$ cat config.mk
export PLATFORM = asap7
export DESIGN_NAME = bus_arbiter
export DESIGN_NICKNAME = d
export VERILOG_FILES = /design/src/rtl/bus_arbiter.sv
export SDC_FILE = /design/constraint.sdc
export NUM_CORES = 1
export LEC_CHECK = 0
export BUFFER_PORTS_ARGS = -buffer_cell BUFx2_ASAP7_75t_R
export CAP_MARGIN = 20
export CORE_MARGIN = 1.5
export CORE_UTILIZATION = 35
export CORNER = BC
export DETAILED_ROUTE_END_ITERATION = 10
export PLACE_DENSITY = 0.64
export SLEW_MARGIN = 40
export SYNTH_ARGS = -nofsm -noshare
export SYNTH_HDL_FRONTEND = slang
export SYNTH_SLANG_ARGS = --single-unit
$ cat constraint.sdc
# times in ps, capacitances in fF
create_clock -name clk -period 370 [get_ports clk]
set_input_delay 74 -clock clk [delete_from_list [all_inputs] [get_ports clk]]
set_output_delay 74 -clock clk [all_outputs]
set_load 1 [all_outputs]
$ cat src/rtl/bus_arbiter.sv
// -----------------------------------------------------------------------------
// bus_arbiter
//
// Shares a single memory port between an instruction-fetch requester (if_*)
// and a load/store requester (ls_*). At most one bus transaction is in flight.
// A three-state FSM (IDLE -> REQ -> WAIT -> IDLE) sequences each transaction:
//   IDLE : pick a winner and latch its command into the bus registers
//   REQ  : bus_req_o is high; the owner's gnt_o mirrors bus_gnt_i
//   WAIT : the first bus_rvalid_i is routed back to the owner
// When both requesters ask at once, the one that did not own the previous
// transaction wins; the owner register comes out of reset as load/store, so
// fetch wins the first tie.
//
// Ports
//   clk, reset            clock, asynchronous active-low reset
//   if_req_i/if_addr_i    fetch read request and address
//   if_gnt_o/if_rvalid_o/if_rdata_o/if_err_o   fetch acceptance and response
//   ls_req_i/ls_we_i/ls_addr_i/ls_wdata_i/ls_wstrb_i   load/store command
//   ls_gnt_o/ls_rvalid_o/ls_rdata_o/ls_err_o   load/store acceptance/response
//   bus_req_o/bus_we_o/bus_addr_o/bus_wdata_o/bus_wstrb_o   shared command
//   bus_gnt_i/bus_rvalid_i/bus_rdata_i/bus_err_i            shared response
//
// Optional feature
//   BUS_ARB_TIMEOUT_EN : when defined, a WAIT that lasts TIMEOUT_CYC cycles
//   without a response is closed with an error response to the owner.
// -----------------------------------------------------------------------------
`ifndef XLEN
`define XLEN 32
`endif

module bus_arbiter #(
  parameter int ADDR_W      = 32,
  parameter int DATA_W      = `XLEN,
  parameter int TIMEOUT_CYC = 255
) (
  input  logic                clk,
  input  logic                reset,
  input  logic                if_req_i,
  input  logic [ADDR_W-1:0]   if_addr_i,
  output logic                if_gnt_o,
  output logic                if_rvalid_o,
  output logic [DATA_W-1:0]   if_rdata_o,
  output logic                if_err_o,
  input  logic                ls_req_i,
  input  logic                ls_we_i,
  input  logic [ADDR_W-1:0]   ls_addr_i,
  input  logic [DATA_W-1:0]   ls_wdata_i,
  input  logic [DATA_W/8-1:0] ls_wstrb_i,
  output logic                ls_gnt_o,
  output logic                ls_rvalid_o,
  output logic [DATA_W-1:0]   ls_rdata_o,
  output logic                ls_err_o,
  output logic                bus_req_o,
  output logic                bus_we_o,
  output logic [ADDR_W-1:0]   bus_addr_o,
  output logic [DATA_W-1:0]   bus_wdata_o,
  output logic [DATA_W/8-1:0] bus_wstrb_o,
  input  logic                bus_gnt_i,
  input  logic                bus_rvalid_i,
  input  logic [DATA_W-1:0]   bus_rdata_i,
  input  logic                bus_err_i
);

  localparam int STRB_W = DATA_W / 8;

  localparam logic OWN_IF = 1'b0;
  localparam logic OWN_LS = 1'b1;

  typedef enum logic [1:0] {
    IDLE = 2'd0,
    REQ  = 2'd1,
    WAIT = 2'd2
  } state_t;

  if (TIMEOUT_CYC < 1) begin : g_bad_timeout
    $error("bus_arbiter: TIMEOUT_CYC must be at least 1");
  end

  state_t              state_q, state_d;
  logic                owner_q, owner_d;      // current / last owner
  logic                bus_req_q, bus_req_d;
  logic                bus_we_q, bus_we_d;
  logic [ADDR_W-1:0]   bus_addr_q, bus_addr_d;
  logic [DATA_W-1:0]   bus_wdata_q, bus_wdata_d;
  logic [STRB_W-1:0]   bus_wstrb_q, bus_wstrb_d;

  logic                winner_s;
  logic                resp_s;   // real response accepted this cycle
  logic                tmo_s;    // synthetic timeout response this cycle
  logic                done_s;

  // A response only counts while a transaction is actually waiting for one.
  assign resp_s = (state_q == WAIT) && bus_rvalid_i;
  assign done_s = resp_s || tmo_s;

`ifdef BUS_ARB_TIMEOUT_EN
  localparam int CNT_W = ($clog2(TIMEOUT_CYC + 1) > 8) ? $clog2(TIMEOUT_CYC + 1) : 8;

  logic [CNT_W-1:0] cnt_q, cnt_d;

  // WAIT-cycle counter: held at zero outside WAIT, so it is clear on WAIT entry.
  always_comb begin
    cnt_d = {CNT_W{1'b0}};
    tmo_s = 1'b0;
    if (state_q == WAIT) begin
      cnt_d = cnt_q + CNT_W'(1'b1);
      // A genuine response in the same cycle takes precedence over the timeout.
      tmo_s = !bus_rvalid_i && (cnt_q == CNT_W'(TIMEOUT_CYC));
    end else begin
      cnt_d = {CNT_W{1'b0}};
      tmo_s = 1'b0;
    end
  end

  // Timeout counter register.
  always_ff @(posedge clk or negedge reset) begin
    if (!reset) begin
      cnt_q <= {CNT_W{1'b0}};
    end else begin
      cnt_q <= cnt_d;
    end
  end
`else
  assign tmo_s = 1'b0;
`endif

  // Next-state, round-robin pick and command latch.
  always_comb begin
    state_d     = state_q;
    owner_d     = owner_q;
    bus_we_d    = bus_we_q;
    bus_addr_d  = bus_addr_q;
    bus_wdata_d = bus_wdata_q;
    bus_wstrb_d = bus_wstrb_q;
    winner_s    = owner_q;

    // On a tie the requester that did not own the last transaction wins.
    if (if_req_i && ls_req_i) begin
      winner_s = (owner_q == OWN_LS) ? OWN_IF : OWN_LS;
    end else if (if_req_i) begin
      winner_s = OWN_IF;
    end else begin
      winner_s = OWN_LS;
    end

    case (state_q)
      IDLE: begin
        if (if_req_i || ls_req_i) begin
          state_d = REQ;
          owner_d = winner_s;
          if (winner_s == OWN_IF) begin
            // Fetches are always plain reads.
            bus_we_d    = 1'b0;
            bus_addr_d  = if_addr_i;
            bus_wdata_d = {DATA_W{1'b0}};
            bus_wstrb_d = {STRB_W{1'b0}};
          end else begin
            bus_we_d    = ls_we_i;
            bus_addr_d  = ls_addr_i;
            bus_wdata_d = ls_wdata_i;
            bus_wstrb_d = ls_wstrb_i;
          end
        end else begin
          state_d = IDLE;
        end
      end
      REQ: begin
        // The latched command stays on the bus even if the requester drops req.
        if (bus_gnt_i) begin
          state_d = WAIT;
        end else begin
          state_d = REQ;
        end
      end
      WAIT: begin
        if (done_s) begin
          state_d = IDLE;
        end else begin
          state_d = WAIT;
        end
      end
      default: begin
        state_d = IDLE;
      end
    endcase

    bus_req_d = (state_d == REQ);
  end

  // FSM state, owner and registered bus command.
  always_ff @(posedge clk or negedge reset) begin
    if (!reset) begin
      state_q     <= IDLE;
      owner_q     <= OWN_LS;
      bus_req_q   <= 1'b0;
      bus_we_q    <= 1'b0;
      bus_addr_q  <= {ADDR_W{1'b0}};
      bus_wdata_q <= {DATA_W{1'b0}};
      bus_wstrb_q <= {STRB_W{1'b0}};
    end else begin
      state_q     <= state_d;
      owner_q     <= owner_d;
      bus_req_q   <= bus_req_d;
      bus_we_q    <= bus_we_d;
      bus_addr_q  <= bus_addr_d;
      bus_wdata_q <= bus_wdata_d;
      bus_wstrb_q <= bus_wstrb_d;
    end
  end

  assign bus_req_o   = bus_req_q;
  assign bus_we_o    = bus_we_q;
  assign bus_addr_o  = bus_addr_q;
  assign bus_wdata_o = bus_wdata_q;
  assign bus_wstrb_o = bus_wstrb_q;

  // Grants and responses are steered to the owner only; the other side sees 0.
  assign if_gnt_o    = (state_q == REQ) && (owner_q == OWN_IF) && bus_gnt_i;
  assign ls_gnt_o    = (state_q == REQ) && (owner_q == OWN_LS) && bus_gnt_i;

  assign if_rvalid_o = done_s && (owner_q == OWN_IF);
  assign ls_rvalid_o = done_s && (owner_q == OWN_LS);

  assign if_err_o    = (owner_q == OWN_IF) && (tmo_s || (resp_s && bus_err_i));
  assign ls_err_o    = (owner_q == OWN_LS) && (tmo_s || (resp_s && bus_err_i));

  // Read data is zero on a timeout and whenever no response is being returned.
  assign if_rdata_o  = (resp_s && (owner_q == OWN_IF)) ? bus_rdata_i : {DATA_W{1'b0}};
  assign ls_rdata_o  = (resp_s && (owner_q == OWN_LS)) ? bus_rdata_i : {DATA_W{1'b0}};

endmodule

; Word level (Yosys, flattened, before mapping)
; Index checks and enable logic that the tools add are counted.
[totals]
regBits = 73
in_bits = 140
word_cells = 38
[classes]
eq_ne = 3
muxes = 13
bitwise = 1
n_reduce_logical = 14
[ops]
columns = operator, n
row1 = two-way mux 32 bit, 4
row2 = logical AND 1 bit, 11
row3 = case mux 2 bit (3 select lines), 1
row4 = two-way mux 1 bit, 5
row5 = "equality test 2 x 1 -> 1 bit, second input constant", 2
row6 = two-way mux 2 bit, 2
row7 = two-way mux 4 bit, 1
row8 = "equality test 2 bit, second input constant", 1
row9 = zero test 2 bit, 1
row10 = AND reduction 2 bit, 1
row11 = logical OR 1 bit, 1
row12 = inverter 1 bit, 1

; Depth between registers and ports, before layout
; Gate-level depths: netlist of run 1.
[logic_depth]
depth_word = 5
ltp_mapped = 7
depth_no_buf = 3

; Worst setup path before layout of run 1
; No wires, ideal clock.
[synth_timing]
path_kind = input port to output port
from = input bus_rvalid_i
to = output if_rdata_o[22]
arrival_ps = 150.2
required_ps = 296.0
setup_slack_ps = 145.8
cell_stages = 3
n_path_buf = 1
path_cell_list = AND4x1 BUFx2 AND2x2
[synth_between]
elab_chain_len = 3
[synth_lines]
columns = element, line
row1 = "start, declared", 59  ; input logic bus_rvalid_i,
row2 = logical AND 1 bit, 93  ; assign resp_s = (state_q == WAIT) && bus_rvalid_i;
row3 = logical AND 1 bit, --
row4 = via if_rvalid_o, 41  ; output logic if_rvalid_o,
row5 = two-way mux 32 bit, 228  ; assign if_rdata_o = (resp_s && (owner_q == OWN_IF)) ? bus_rdata_i : {DATA_W{1'b0}};
row6 = "end, declared", 42  ; output logic [DATA_W-1:0] if_rdata_o,
; The timed path passes the listed nets, and every way through them passes these cells.

; Worst setup path after layout of run 1
[layout_timing]
from = register state_q[1]
to = output if_rdata_o[28]
[layout_between]
elab_chain_len = 4
[layout_lines]
columns = element, line
row1 = "start, declared", 79  ; state_t state_q, state_d;
row2 = "start signal, assigned", 201  ; state_q <= state_d;
row3 = equality test 2 bit, 93
row4 = logical AND 1 bit, 93
row5 = logical AND 1 bit, 228
row6 = two-way mux 32 bit, 228
; Every way passes these cells.

==> flow_summary.toml, run 1 <==
[run_status]
status = "completed"

[power_and_ir_drop]
p_seq_frac = 0.342
leakage_uw = 0.04342
powerDensity_nw_per_um2 = 17800
p_switching_uw = 539.7
pwr-share-clk = 0.134
p_int_uw = 1001
p_comb_frac = 0.524
swShare = 0.3503
power_uw = 1541
ir_worst_vdd_mv = 5.553

[yosys]
yosysTopAreaCellShare = 0.4490
synth_seq_area_share = 0.4490
synth_top_area_cell = "DFFASRHQNx1"
syn_area_um2 = 60.78
synth_flop_cell = "DFFASRHQNx1"
synth_cell_types = 22
netlist_instances = 430
synth_warnings = 1
synth_area_leaders = "DFFASRHQNx1 45%, AND2x2 9.9%, OA22x2 7.7%"
synth-seq-cells = 72
async_flop_share = 1.000
syn_area_per_cell_um2 = 0.1414

[timing]
max_freq_mhz = 3433
finalCritPeriodShare = 0.7873
tightest_slew_ps = 170.1
hold_viol_final = 0
period_needed_ps = 291.3
relSlewSlack = 0.4685
skew_ps = 2.316
rsz0062_at_grt = "no"
slew_viol_final = 0
setup_viol = 0
tns_ps = 0

[cells_and_area]
final_nets = 904
final_layout_size_suffix_gt1_frac = 0.6120
instances_no_fill = 864
syn_to_final_growth_pct = 42.36
diodes = 0

[min_path]
min_from = "ls_wdata_i[6]"
min_delay_path_depth = 2
hp-class = "in2reg"

[clock_tree]
cts_tree = "done"
postCtsSetupBuffers = 0
clock_sinks = 72
htree_levels = 3
cts_buffers = 9
worstSkewPairLatency_ps = 46
clk_path_buf_depth = 2
cts-root-buf = "BUFx4"
ctsHoldBuffers = 0
clk_pin_slew_ps = 17
cts_resized = 0

[critical_path]
critPathMaxFanout = 34
crit_path_end_kind = "output pin"
critPathArrivalTime_ps = 217
r2r_cells = 3
critPathRequiredTime_ps = 296
startpoint = "state_q[1]"
critPathKind = "reg2out"
cp-start-kind = "flip-flop"
reg2reg_from = "owner_q"

[detailed_routing]
drt_iter0_drc = 76
drt_first_pass_iters = 4
post_drt_via_cell_ratio = 6.139
vias = 5304
wl_mm = 1.835
wire_per_inst_um = 2.124
route.detailed.drc = 0
ant_nets = 0

[floorplanning]
io_pins = 280
dieArea_um2 = 261.7
start_util = 0.3574
die_height_um = 16.18
coreArea_um2 = 170.1
die_w_um = 16.18
core.rowCount = 48

[placement]
placement.io_buffers = 279
dpl.hpwl_mm = 1.468
dp.cells = 849
gp_congestion = 0.5581

[global_routing]
grt_pass1_vias = 5174
grt_usage = 0.08292
grt_max_degree = 67
grt-ovfl-total = 0
grt_first_pass_wirelength_mm = 2.778

[job]
cap_violations = 0
[cell usage in the layout, fill, tap and decap left out, drive strengths merged]
cell,count
INV,77
AND3,2
OAI21,32
NAND2,33
BUF,300
AOI21,1
OA22,32
TIEHI,72
OA21,33
AO22,37
AND4,2
NOR2,1
AND2,69
AO21,2
DFFASRHQN,72
OR2,1
OA211,2
[area by class of cell]
cell class / count / area, µm²
fill: 912 / 83.53
sequential: 72 / 27.29
multi-input combinational: 247 / 27.06
timing repair buffer: 287 / 21.21
inverter: 75 / 3.295
tie: 72 / 3.149
tap: 96 / 2.799
clock buffer: 13 / 1.575
clock inverter: 2 / 0.1458
[through the flow]
stage,utilization,instance area (µm²),setup WS [ps],hold WS (ps)
after floorplan,-,63.89,145.8,44.45
after global placement,0.4987,84.81,117.0,46.74
after detailed placement,0.4987,84.81,114.1,47.11
after CTS,0.5088,86.53,78.56,35.16
after global routing,0.5088,86.53,68.03,33.97
final,0.5088,86.53,78.70,37.15
[per-layer routing]
metal / routed length (µm) / up-vias / GRT usage
M1: - / 1993 / -
M2: 652 / 2752 / 0.1717
M3: 763 / 403 / 0.1461
M4: 232 / 156 / 0.04196
M5: 187 / 0 / 0.05280
M6: 0 / 0 / 0
M7: 0 / - / 0
[worst max-delay path, cell delays in order, from the launching register on]
cell         delay, ps
DFFASRHQNx1         54
INVx1               18
AND4x1              24
BUFx3               31
AND2x2              23
BUFx2               14
[power groups by stage]
stage | Clock, µW | Combinational (µW) | Sequential, µW
final | 207 | 808 | 526
after global routing | 218 | 853 | 532
after CTS | 211 | 814 | 527
after detailed placement | 0 | 811 | 535
after global placement | 0 | 804 | 534
after floorplan | 0 | 576 | 529
[worst paths after layout]
path	endpoint	slack, ps
setup / recovery	if_rdata_o[28]	79
hold / removal	bus_wdata_o[6]	37
setup reg to reg	bus_wdata_o[7]	153
hold reg to reg	owner_q	47
max in group asynchronous	bus_wdata_o[9]	229
min in group asynchronous	bus_addr_o[11]	43
[state kept, by name, indices dropped and copies added (netlist names)]
name,cells
state_q,2
owner_q,1
bus_wstrb_o,4
bus_we_o,1
bus_addr_o,32
bus_wdata_o,32
[kinds of logic after synthesis]
group | after synthesis | synth area share
AO/OA/AOI/OAI | 139 | 0.2893
other | 1 | 0.0007196
AND/OR/NAND/NOR | 108 | 0.1559
flip-flops | 72 | 0.4490
buffers and inverters | 110 | 0.1051
[synth_stat cells, types with 2 or more instances]
cell type and n:
BUFx6f 3, AO21x1 2, OA211x2 2, OA21x2 33, BUFx2 22, AND2x2 69, NAND2x1 33, OAI21x1 32
AO22x1 7, DFFASRHQNx1 72, AO22x2 30, AND4x1 2, BUFx3 9, AND3x1 2, INVx1 74, OA22x2 32
No activity file was read; power rests on OpenSTA's default activity.
==> inputs of run 2 (changes only) <==
--- a/config.mk
+++ b/config.mk
@@ -5,13 +5,14 @@
 export SDC_FILE = /design/constraint.sdc
 export NUM_CORES = 1
 export LEC_CHECK = 0
+export ABC_AREA = 1
 export BUFFER_PORTS_ARGS = -buffer_cell BUFx2_ASAP7_75t_R
 export CAP_MARGIN = 20
 export CORE_MARGIN = 1.5
 export CORE_UTILIZATION = 35
 export CORNER = BC
 export DETAILED_ROUTE_END_ITERATION = 10
-export PLACE_DENSITY = 0.64
+export PLACE_DENSITY = 0.66
 export SLEW_MARGIN = 40
 export SYNTH_ARGS = -nofsm -noshare
 export SYNTH_HDL_FRONTEND = slang
==> constraint.sdc (replaced) <==
# times in ps, capacitances in fF
create_clock -name clk -period 260 [get_ports clk]
set_input_delay 52 -clock clk [delete_from_list [all_inputs] [get_ports clk]]
set_output_delay 52 -clock clk [all_outputs]
set_load 1 [all_outputs]
==> flow_summary.toml, run 2 <==
[yosys]
synth_flop_cell = "DFFASRHQNx1"
post-synth-top-count-cell = "OAI21x1"
synth_top_area_cell = "DFFASRHQNx1"
synth_area_leaders = "DFFASRHQNx1 42%, OAI21x1 31%, AND2x2 9.1%"
syn_area_um2 = 64.71
synth_seq_area_share = 0.4218
synth-seq-cells = 72
async_flop_share = 1.000
synth_warnings = 1
netlist_instances = 501
synth_cell_types = 17
synthTopCellsByCount = "171 x OAI21x1, 110 x INVx1, 72 x DFFASRHQNx1"
yosysTopAreaCellShare = 0.4218
syn_area_per_cell_um2 = 0.1292

[placement]
dp.cells = 929
placement.io_buffers = 279
placed_area_um2 = 89.87
gp_congestion = 0.5306
dpl.hpwl_mm = 1.505
place_worst_setup_slack_ps = 39.26

[timing]
skew_ps = 3.738
relSlewSlack = 0.6479
finalWorstSetupSlack_ps = 3.546
finalCritPeriodShare = 0.9864
period_needed_ps = 256.5
rsz0062_at_grt = "yes"
hold_viol_final = 0
max_freq_mhz = 3899
slew_viol_final = 0
tightest_slew_ps = 112.7
setup_viol = 0

[global_routing]
grt_usage = 0.08175
grt_pass1_vias = 5206
grt_first_pass_wirelength_mm = 2.913
grt-ovfl-total = 0
grt_max_degree = 70

[clock_tree]
worstSkewPairLatency_ps = 47
cts_tree = "done"
clk_pin_slew_ps = 19
clock_sinks = 72
cts-root-buf = "BUFx4"
htree_levels = 3
cts_buffers = 9
ctsHoldBuffers = 0
clk_path_buf_depth = 2

[power_and_ir_drop]
p_switching_uw = 1074
powerDensity_nw_per_um2 = 26620
p_int_uw = 1407
power_uw = 2481
ir_worst_vdd_mv = 8.146
p_comb_frac = 0.572
pwr-share-clk = 0.129
p_seq_frac = 0.299
swShare = 0.4328
leakage_uw = 0.04520

[detailed_routing]
wl_m4_um = 388
wl_mm = 1.890
ant_nets = 0
route.detailed.drc = 0
wire_per_inst_um = 1.985
drt_first_pass_iters = 3
m3_length_um = 732
m2_length_um = 674
vias = 5469
post_drt_via_cell_ratio = 5.745
drt_iter0_drc = 82

[min_path]
hold_end = "bus_wdata_o[21]"
min_from = "ls_wdata_i[21]"
hp-class = "in2reg"
min_delay_path_depth = 3

[cells_and_area]
mostFrequentLayoutCells = "274 x BUFx2, 171 x OAI21x1, 110 x INVx1, 72 x DFFASRHQNx1, 72 x TIEHIx1"
finalCoreUtilization = 0.5199
final_nets = 989
diodes = 0
final_layout_size_suffix_gt1_frac = 0.4532
instances_no_fill = 952
design_area_um2 = 93.22
syn_to_final_growth_pct = 44.07
layout_commonest_cell = "BUFx2"

[floorplanning]
start_util = 0.3608
die_height_um = 16.60
coreArea_um2 = 179.3
core.rowCount = 49
dieArea_um2 = 275.4
io_pins = 280
die_w_um = 16.60

[critical_path]
path_cells = "INVx2 > NOR2x1 > NAND2x1 > NOR2x1 > BUFx6f > AND2x2 > BUFx2"
reg2reg_from = "owner_q"
crit_buf_inv = 3
cp-start-kind = "flip-flop"
critPathArrivalTime_ps = 204
path_delay_family = "simple AND/OR/NAND/NOR gates"
r2r_cells = 5
critPathKind = "reg2out"
critPathMaxFanout = 34
crit_path_frequent_cell = "NOR2x1"
max_stage_delay_ps = 48
critPathRequiredTime_ps = 208
r2r_setup_slack_ps = 66
crit_path_end_kind = "output pin"
r2r-end = "bus_addr_o[27]"
slowest_stage = "DFFASRHQNx1"

[job]
cap_violations = 0

[run_status]
status = "completed"
## run 2: final cells by class
class                   count  area [µm²]
fillers                  1009       86.09
multi-input cells         283       30.05
flip-flops and latches     72       27.29
repair buffers            299       23.05
inverters                 112       4.928
tie cells                  72       3.149
well taps                  98       2.858
clock buffers              13       1.633
clock inverters             3      0.2624
## run 2: how the worst max path moves through the flow
stage	from	to	slack [ps]	cells past startpoint
final	state_q[0]	if_rdata_o[10]	4	7
after global routing	state_q[0]	ls_rdata_o[0]	-5	7
after CTS	state_q[0]	ls_rdata_o[7]	3	7
after detailed placement	state_q[0]	ls_rdata_o[7]	39	7
after global placement	state_q[0]	ls_rdata_o[30]	40	7
after floorplan	state_q[0]	ls_rdata_o[22]	60	6
## run 2: cell families after synthesis
kind of cell    count (synthesis)  synth area share
simple gates                  109            0.1492
other cells                     1         0.0006760
buf+inv                       145            0.1149
flops                          72            0.4218
compound gates                174            0.3134
## run 2: worst reg2reg max path: cells and delay by family, from the launching register on
| family | cells | stage delay, ps |
|---|---|---|
| AOI/OAI and AO/OA | 2 | 32 |
| buffers and inverters | 2 | 49 |
| DFF | 1 | 59 |
| and+or+nand+nor | 1 | 41 |
## run 2: power groups by stage
stage	Combinational [µW]	Clock (µW)	Sequential (µW)
6_report	1420	319	742
5_1_grt	1500	334	751
4_1_cts	1400	323	745
3_5_place_dp	1390	0	758
3_3_place_gp	1390	0	757
2_1_floorplan	991	0	752
## run 2: through the flow
stage                     hold WS [ps]  TNS (ps)
after floorplan                  26.21         0
after global placement           44.19         0
after detailed placement         44.41         0
after CTS                        11.33         0
after global routing             10.40    -134.0
final                            12.71         0
## run 2: routing by layer
layer  track usage  up-vias  part of all wire
M2          0.1740     2790              0.36
M3          0.1314      420              0.39
M4         0.07356       98              0.21
M5         0.02939        0             0.050
M1               -     2161                 -
M6               0        0                 0
M7               0        -                 0
## run 2: timing repair
| action | 4_1_cts | 5_1_grt |
|---|---|---|
| endpoints found under the setup margin | 66 | 66 |
| resized for setup | 6 | 12 |
| setup buffers | 1 | 2 |
| cloned | 0 | 2 |
| pin swaps | 0 | 8 |
==> inputs of run 3 (changes only) <==
--- a/config.mk
+++ b/config.mk
@@ -11,8 +11,9 @@
 export CORE_MARGIN = 1.5
 export CORE_UTILIZATION = 35
 export CORNER = BC
+export CTS_CLUSTER_DIAMETER = 30
 export DETAILED_ROUTE_END_ITERATION = 10
-export PLACE_DENSITY = 0.66
+export PLACE_DENSITY = 0.63
 export SLEW_MARGIN = 40
 export SYNTH_ARGS = -nofsm -noshare
 export SYNTH_HDL_FRONTEND = slang
==> constraint.sdc (replaced) <==
# times in ps, capacitances in fF
create_clock -name clk -period 269 [get_ports clk]
set_input_delay 53.8 -clock clk [delete_from_list [all_inputs] [get_ports clk]]
set_output_delay 53.8 -clock clk [all_outputs]
set_load 1 [all_outputs]
==> flow_summary.toml, run 3 (synthesized netlist as in run 2, its figures left out) <==
[cells_and_area]
layout_commonest_cell = "BUFx2"
fillCellCount = 1035
syn_to_final_growth_pct = 42.05
final_layout_size_suffix_gt1_frac = 0.4486
mostFrequentLayoutCells = "282 x BUFx2, 171 x OAI21x1, 110 x INVx1, 72 x DFFASRHQNx1, 72 x TIEHIx1"
design_area_um2 = 91.91
diodes = 0
final_nets = 982

[timing]
tightest_slew_ps = 180.1
relSlewSlack = 0.4372
period_needed_ps = 257.9
hold_viol_final = 0
slew_viol_final = 0
max_freq_mhz = 3877
tns_ps = 0
finalCritPeriodShare = 0.9588
skew_ps = 2.296
setup_viol = 0
rsz0062_at_grt = "yes"

[clock_tree]
clk_pin_slew_ps = 16
htree_levels = 3
clock_sinks = 72
cts_tree = "done"
cts_buffers = 9
worstSkewPairLatency_ps = 46
cts-root-buf = "BUFx4"
ctsHoldBuffers = 0
clk_path_buf_depth = 2

[floorplanning]
coreArea_um2 = 179.3
die_height_um = 16.60
start_util = 0.3608
core.rowCount = 49
dieArea_um2 = 275.4
die_w_um = 16.60
io_pins = 280

[detailed_routing]
post_drt_via_cell_ratio = 5.844
drt_iter0_drc = 91
wire_per_inst_um = 2.061
m2_length_um = 721
m3_length_um = 776
wl_mm = 1.948
drt_first_pass_iters = 2
wl_m4_um = 329
vias = 5523
route.detailed.drc = 0
ant_nets = 0

[placement]
dpl.hpwl_mm = 1.572
placed_area_um2 = 89.75
gp_congestion = 0.5391
placement.io_buffers = 279

[global_routing]
grt_first_pass_wirelength_mm = 3.040
grt_max_degree = 70
grt_usage = 0.08590
grt-ovfl-total = 0
grt_pass1_vias = 5440

[run_status]
status = "completed"

[power_and_ir_drop]
ir_worst_vdd_mv = 9.532
powerDensity_nw_per_um2 = 25720
leakage_uw = 0.04366

[min_path]
hp-class = "in2async"

[critical_path]
r2r_setup_slack_ps = 62
cp-start-kind = "flip-flop"
crit_path_end_kind = "output pin"
critPathRequiredTime_ps = 215
reg2reg_from = "state_q[1]"
r2r_cells = 5
critPathArrivalTime_ps = 204
r2r-end = "bus_we_o"
critPathMaxFanout = 34
critPathKind = "reg2out"

[job]
cap_violations = 0
run 3: changes by cell type in the layout (fill, tap and decap cells not counted), sizes merged:
| cell | delta |
|---|---|
| BUF | -5 |
| INV | -2 |
run 3: critical path: stages, from the launching register on:
cell         delay (ps)
DFFASRHQNx1          47
INVx2                11
NOR2x1               11
NAND2x1              15
NOR2x1               11
BUFx6f               23
AND2x2               21
BUFx2                13
run 3: what timing repair did:
action,in CTS,in global routing
setup endpoints to repair,66,66
gates resized for setup,2,4
setup buffers,1,1
run 3: layer usage:
metal	track usage	part of all wire
M7	0	0
M5	0.03417	0.062
M2	0.1853	0.37
M4	0.06305	0.17
M3	0.1444	0.40
M6	0	0
run 3: through the flow:
stage | instances | hold WS [ps] | utilization | worst slack (ps) | power (µW)
floorplan | 572 | 28.01 | - | 67.30 | 1686
global placement | 927 | 44.23 | 0.5005 | 50.61 | 2062
detailed placement | 927 | 44.61 | 0.5005 | 44.99 | 2081
CTS | 944 | 14.43 | 0.5117 | 3.809 | 2386
global route | 945 | 12.56 | 0.5126 | 0.4337 | 2476
finish | 945 | 15.79 | 0.5126 | 11.09 | 2364
run 3: final cells by class:
cell class | count | area [µm²] | area share
tap | 98 | 2.858 | 0.03109
sequential | 72 | 27.29 | 0.2970
clock inverter | 1 | 0.08748 | 0.0009518
clock buffer | 15 | 1.779 | 0.01935
inverter | 112 | 4.928 | 0.05362
timing repair buffer | 292 | 21.83 | 0.2375
tie | 72 | 3.149 | 0.03426
multi-input combinational | 283 | 29.99 | 0.3263
run 3: how the worst max path moves through the flow:
stage	from	end	slack [ps]	cells past startpoint
global route	state_q[0]	ls_rdata_o[21]	0.4	7
detailed placement	state_q[0]	ls_rdata_o[9]	45	7
finish	state_q[0]	ls_rdata_o[4]	11	7
CTS	state_q[1]	ls_rdata_o[9]	4	6
floorplan	state_q[0]	ls_rdata_o[22]	67	6
global placement	state_q[0]	ls_rdata_o[7]	51	7
run 3: power by group:
group          switching (µW)  internal, µW  total (µW)  leakage (µW)
Sequential               60.7           657         718       0.00815
Clock                     139           162         302       0.00149
Combinational             824           519        1340        0.0340
Total                    1020          1340        2360        0.0437
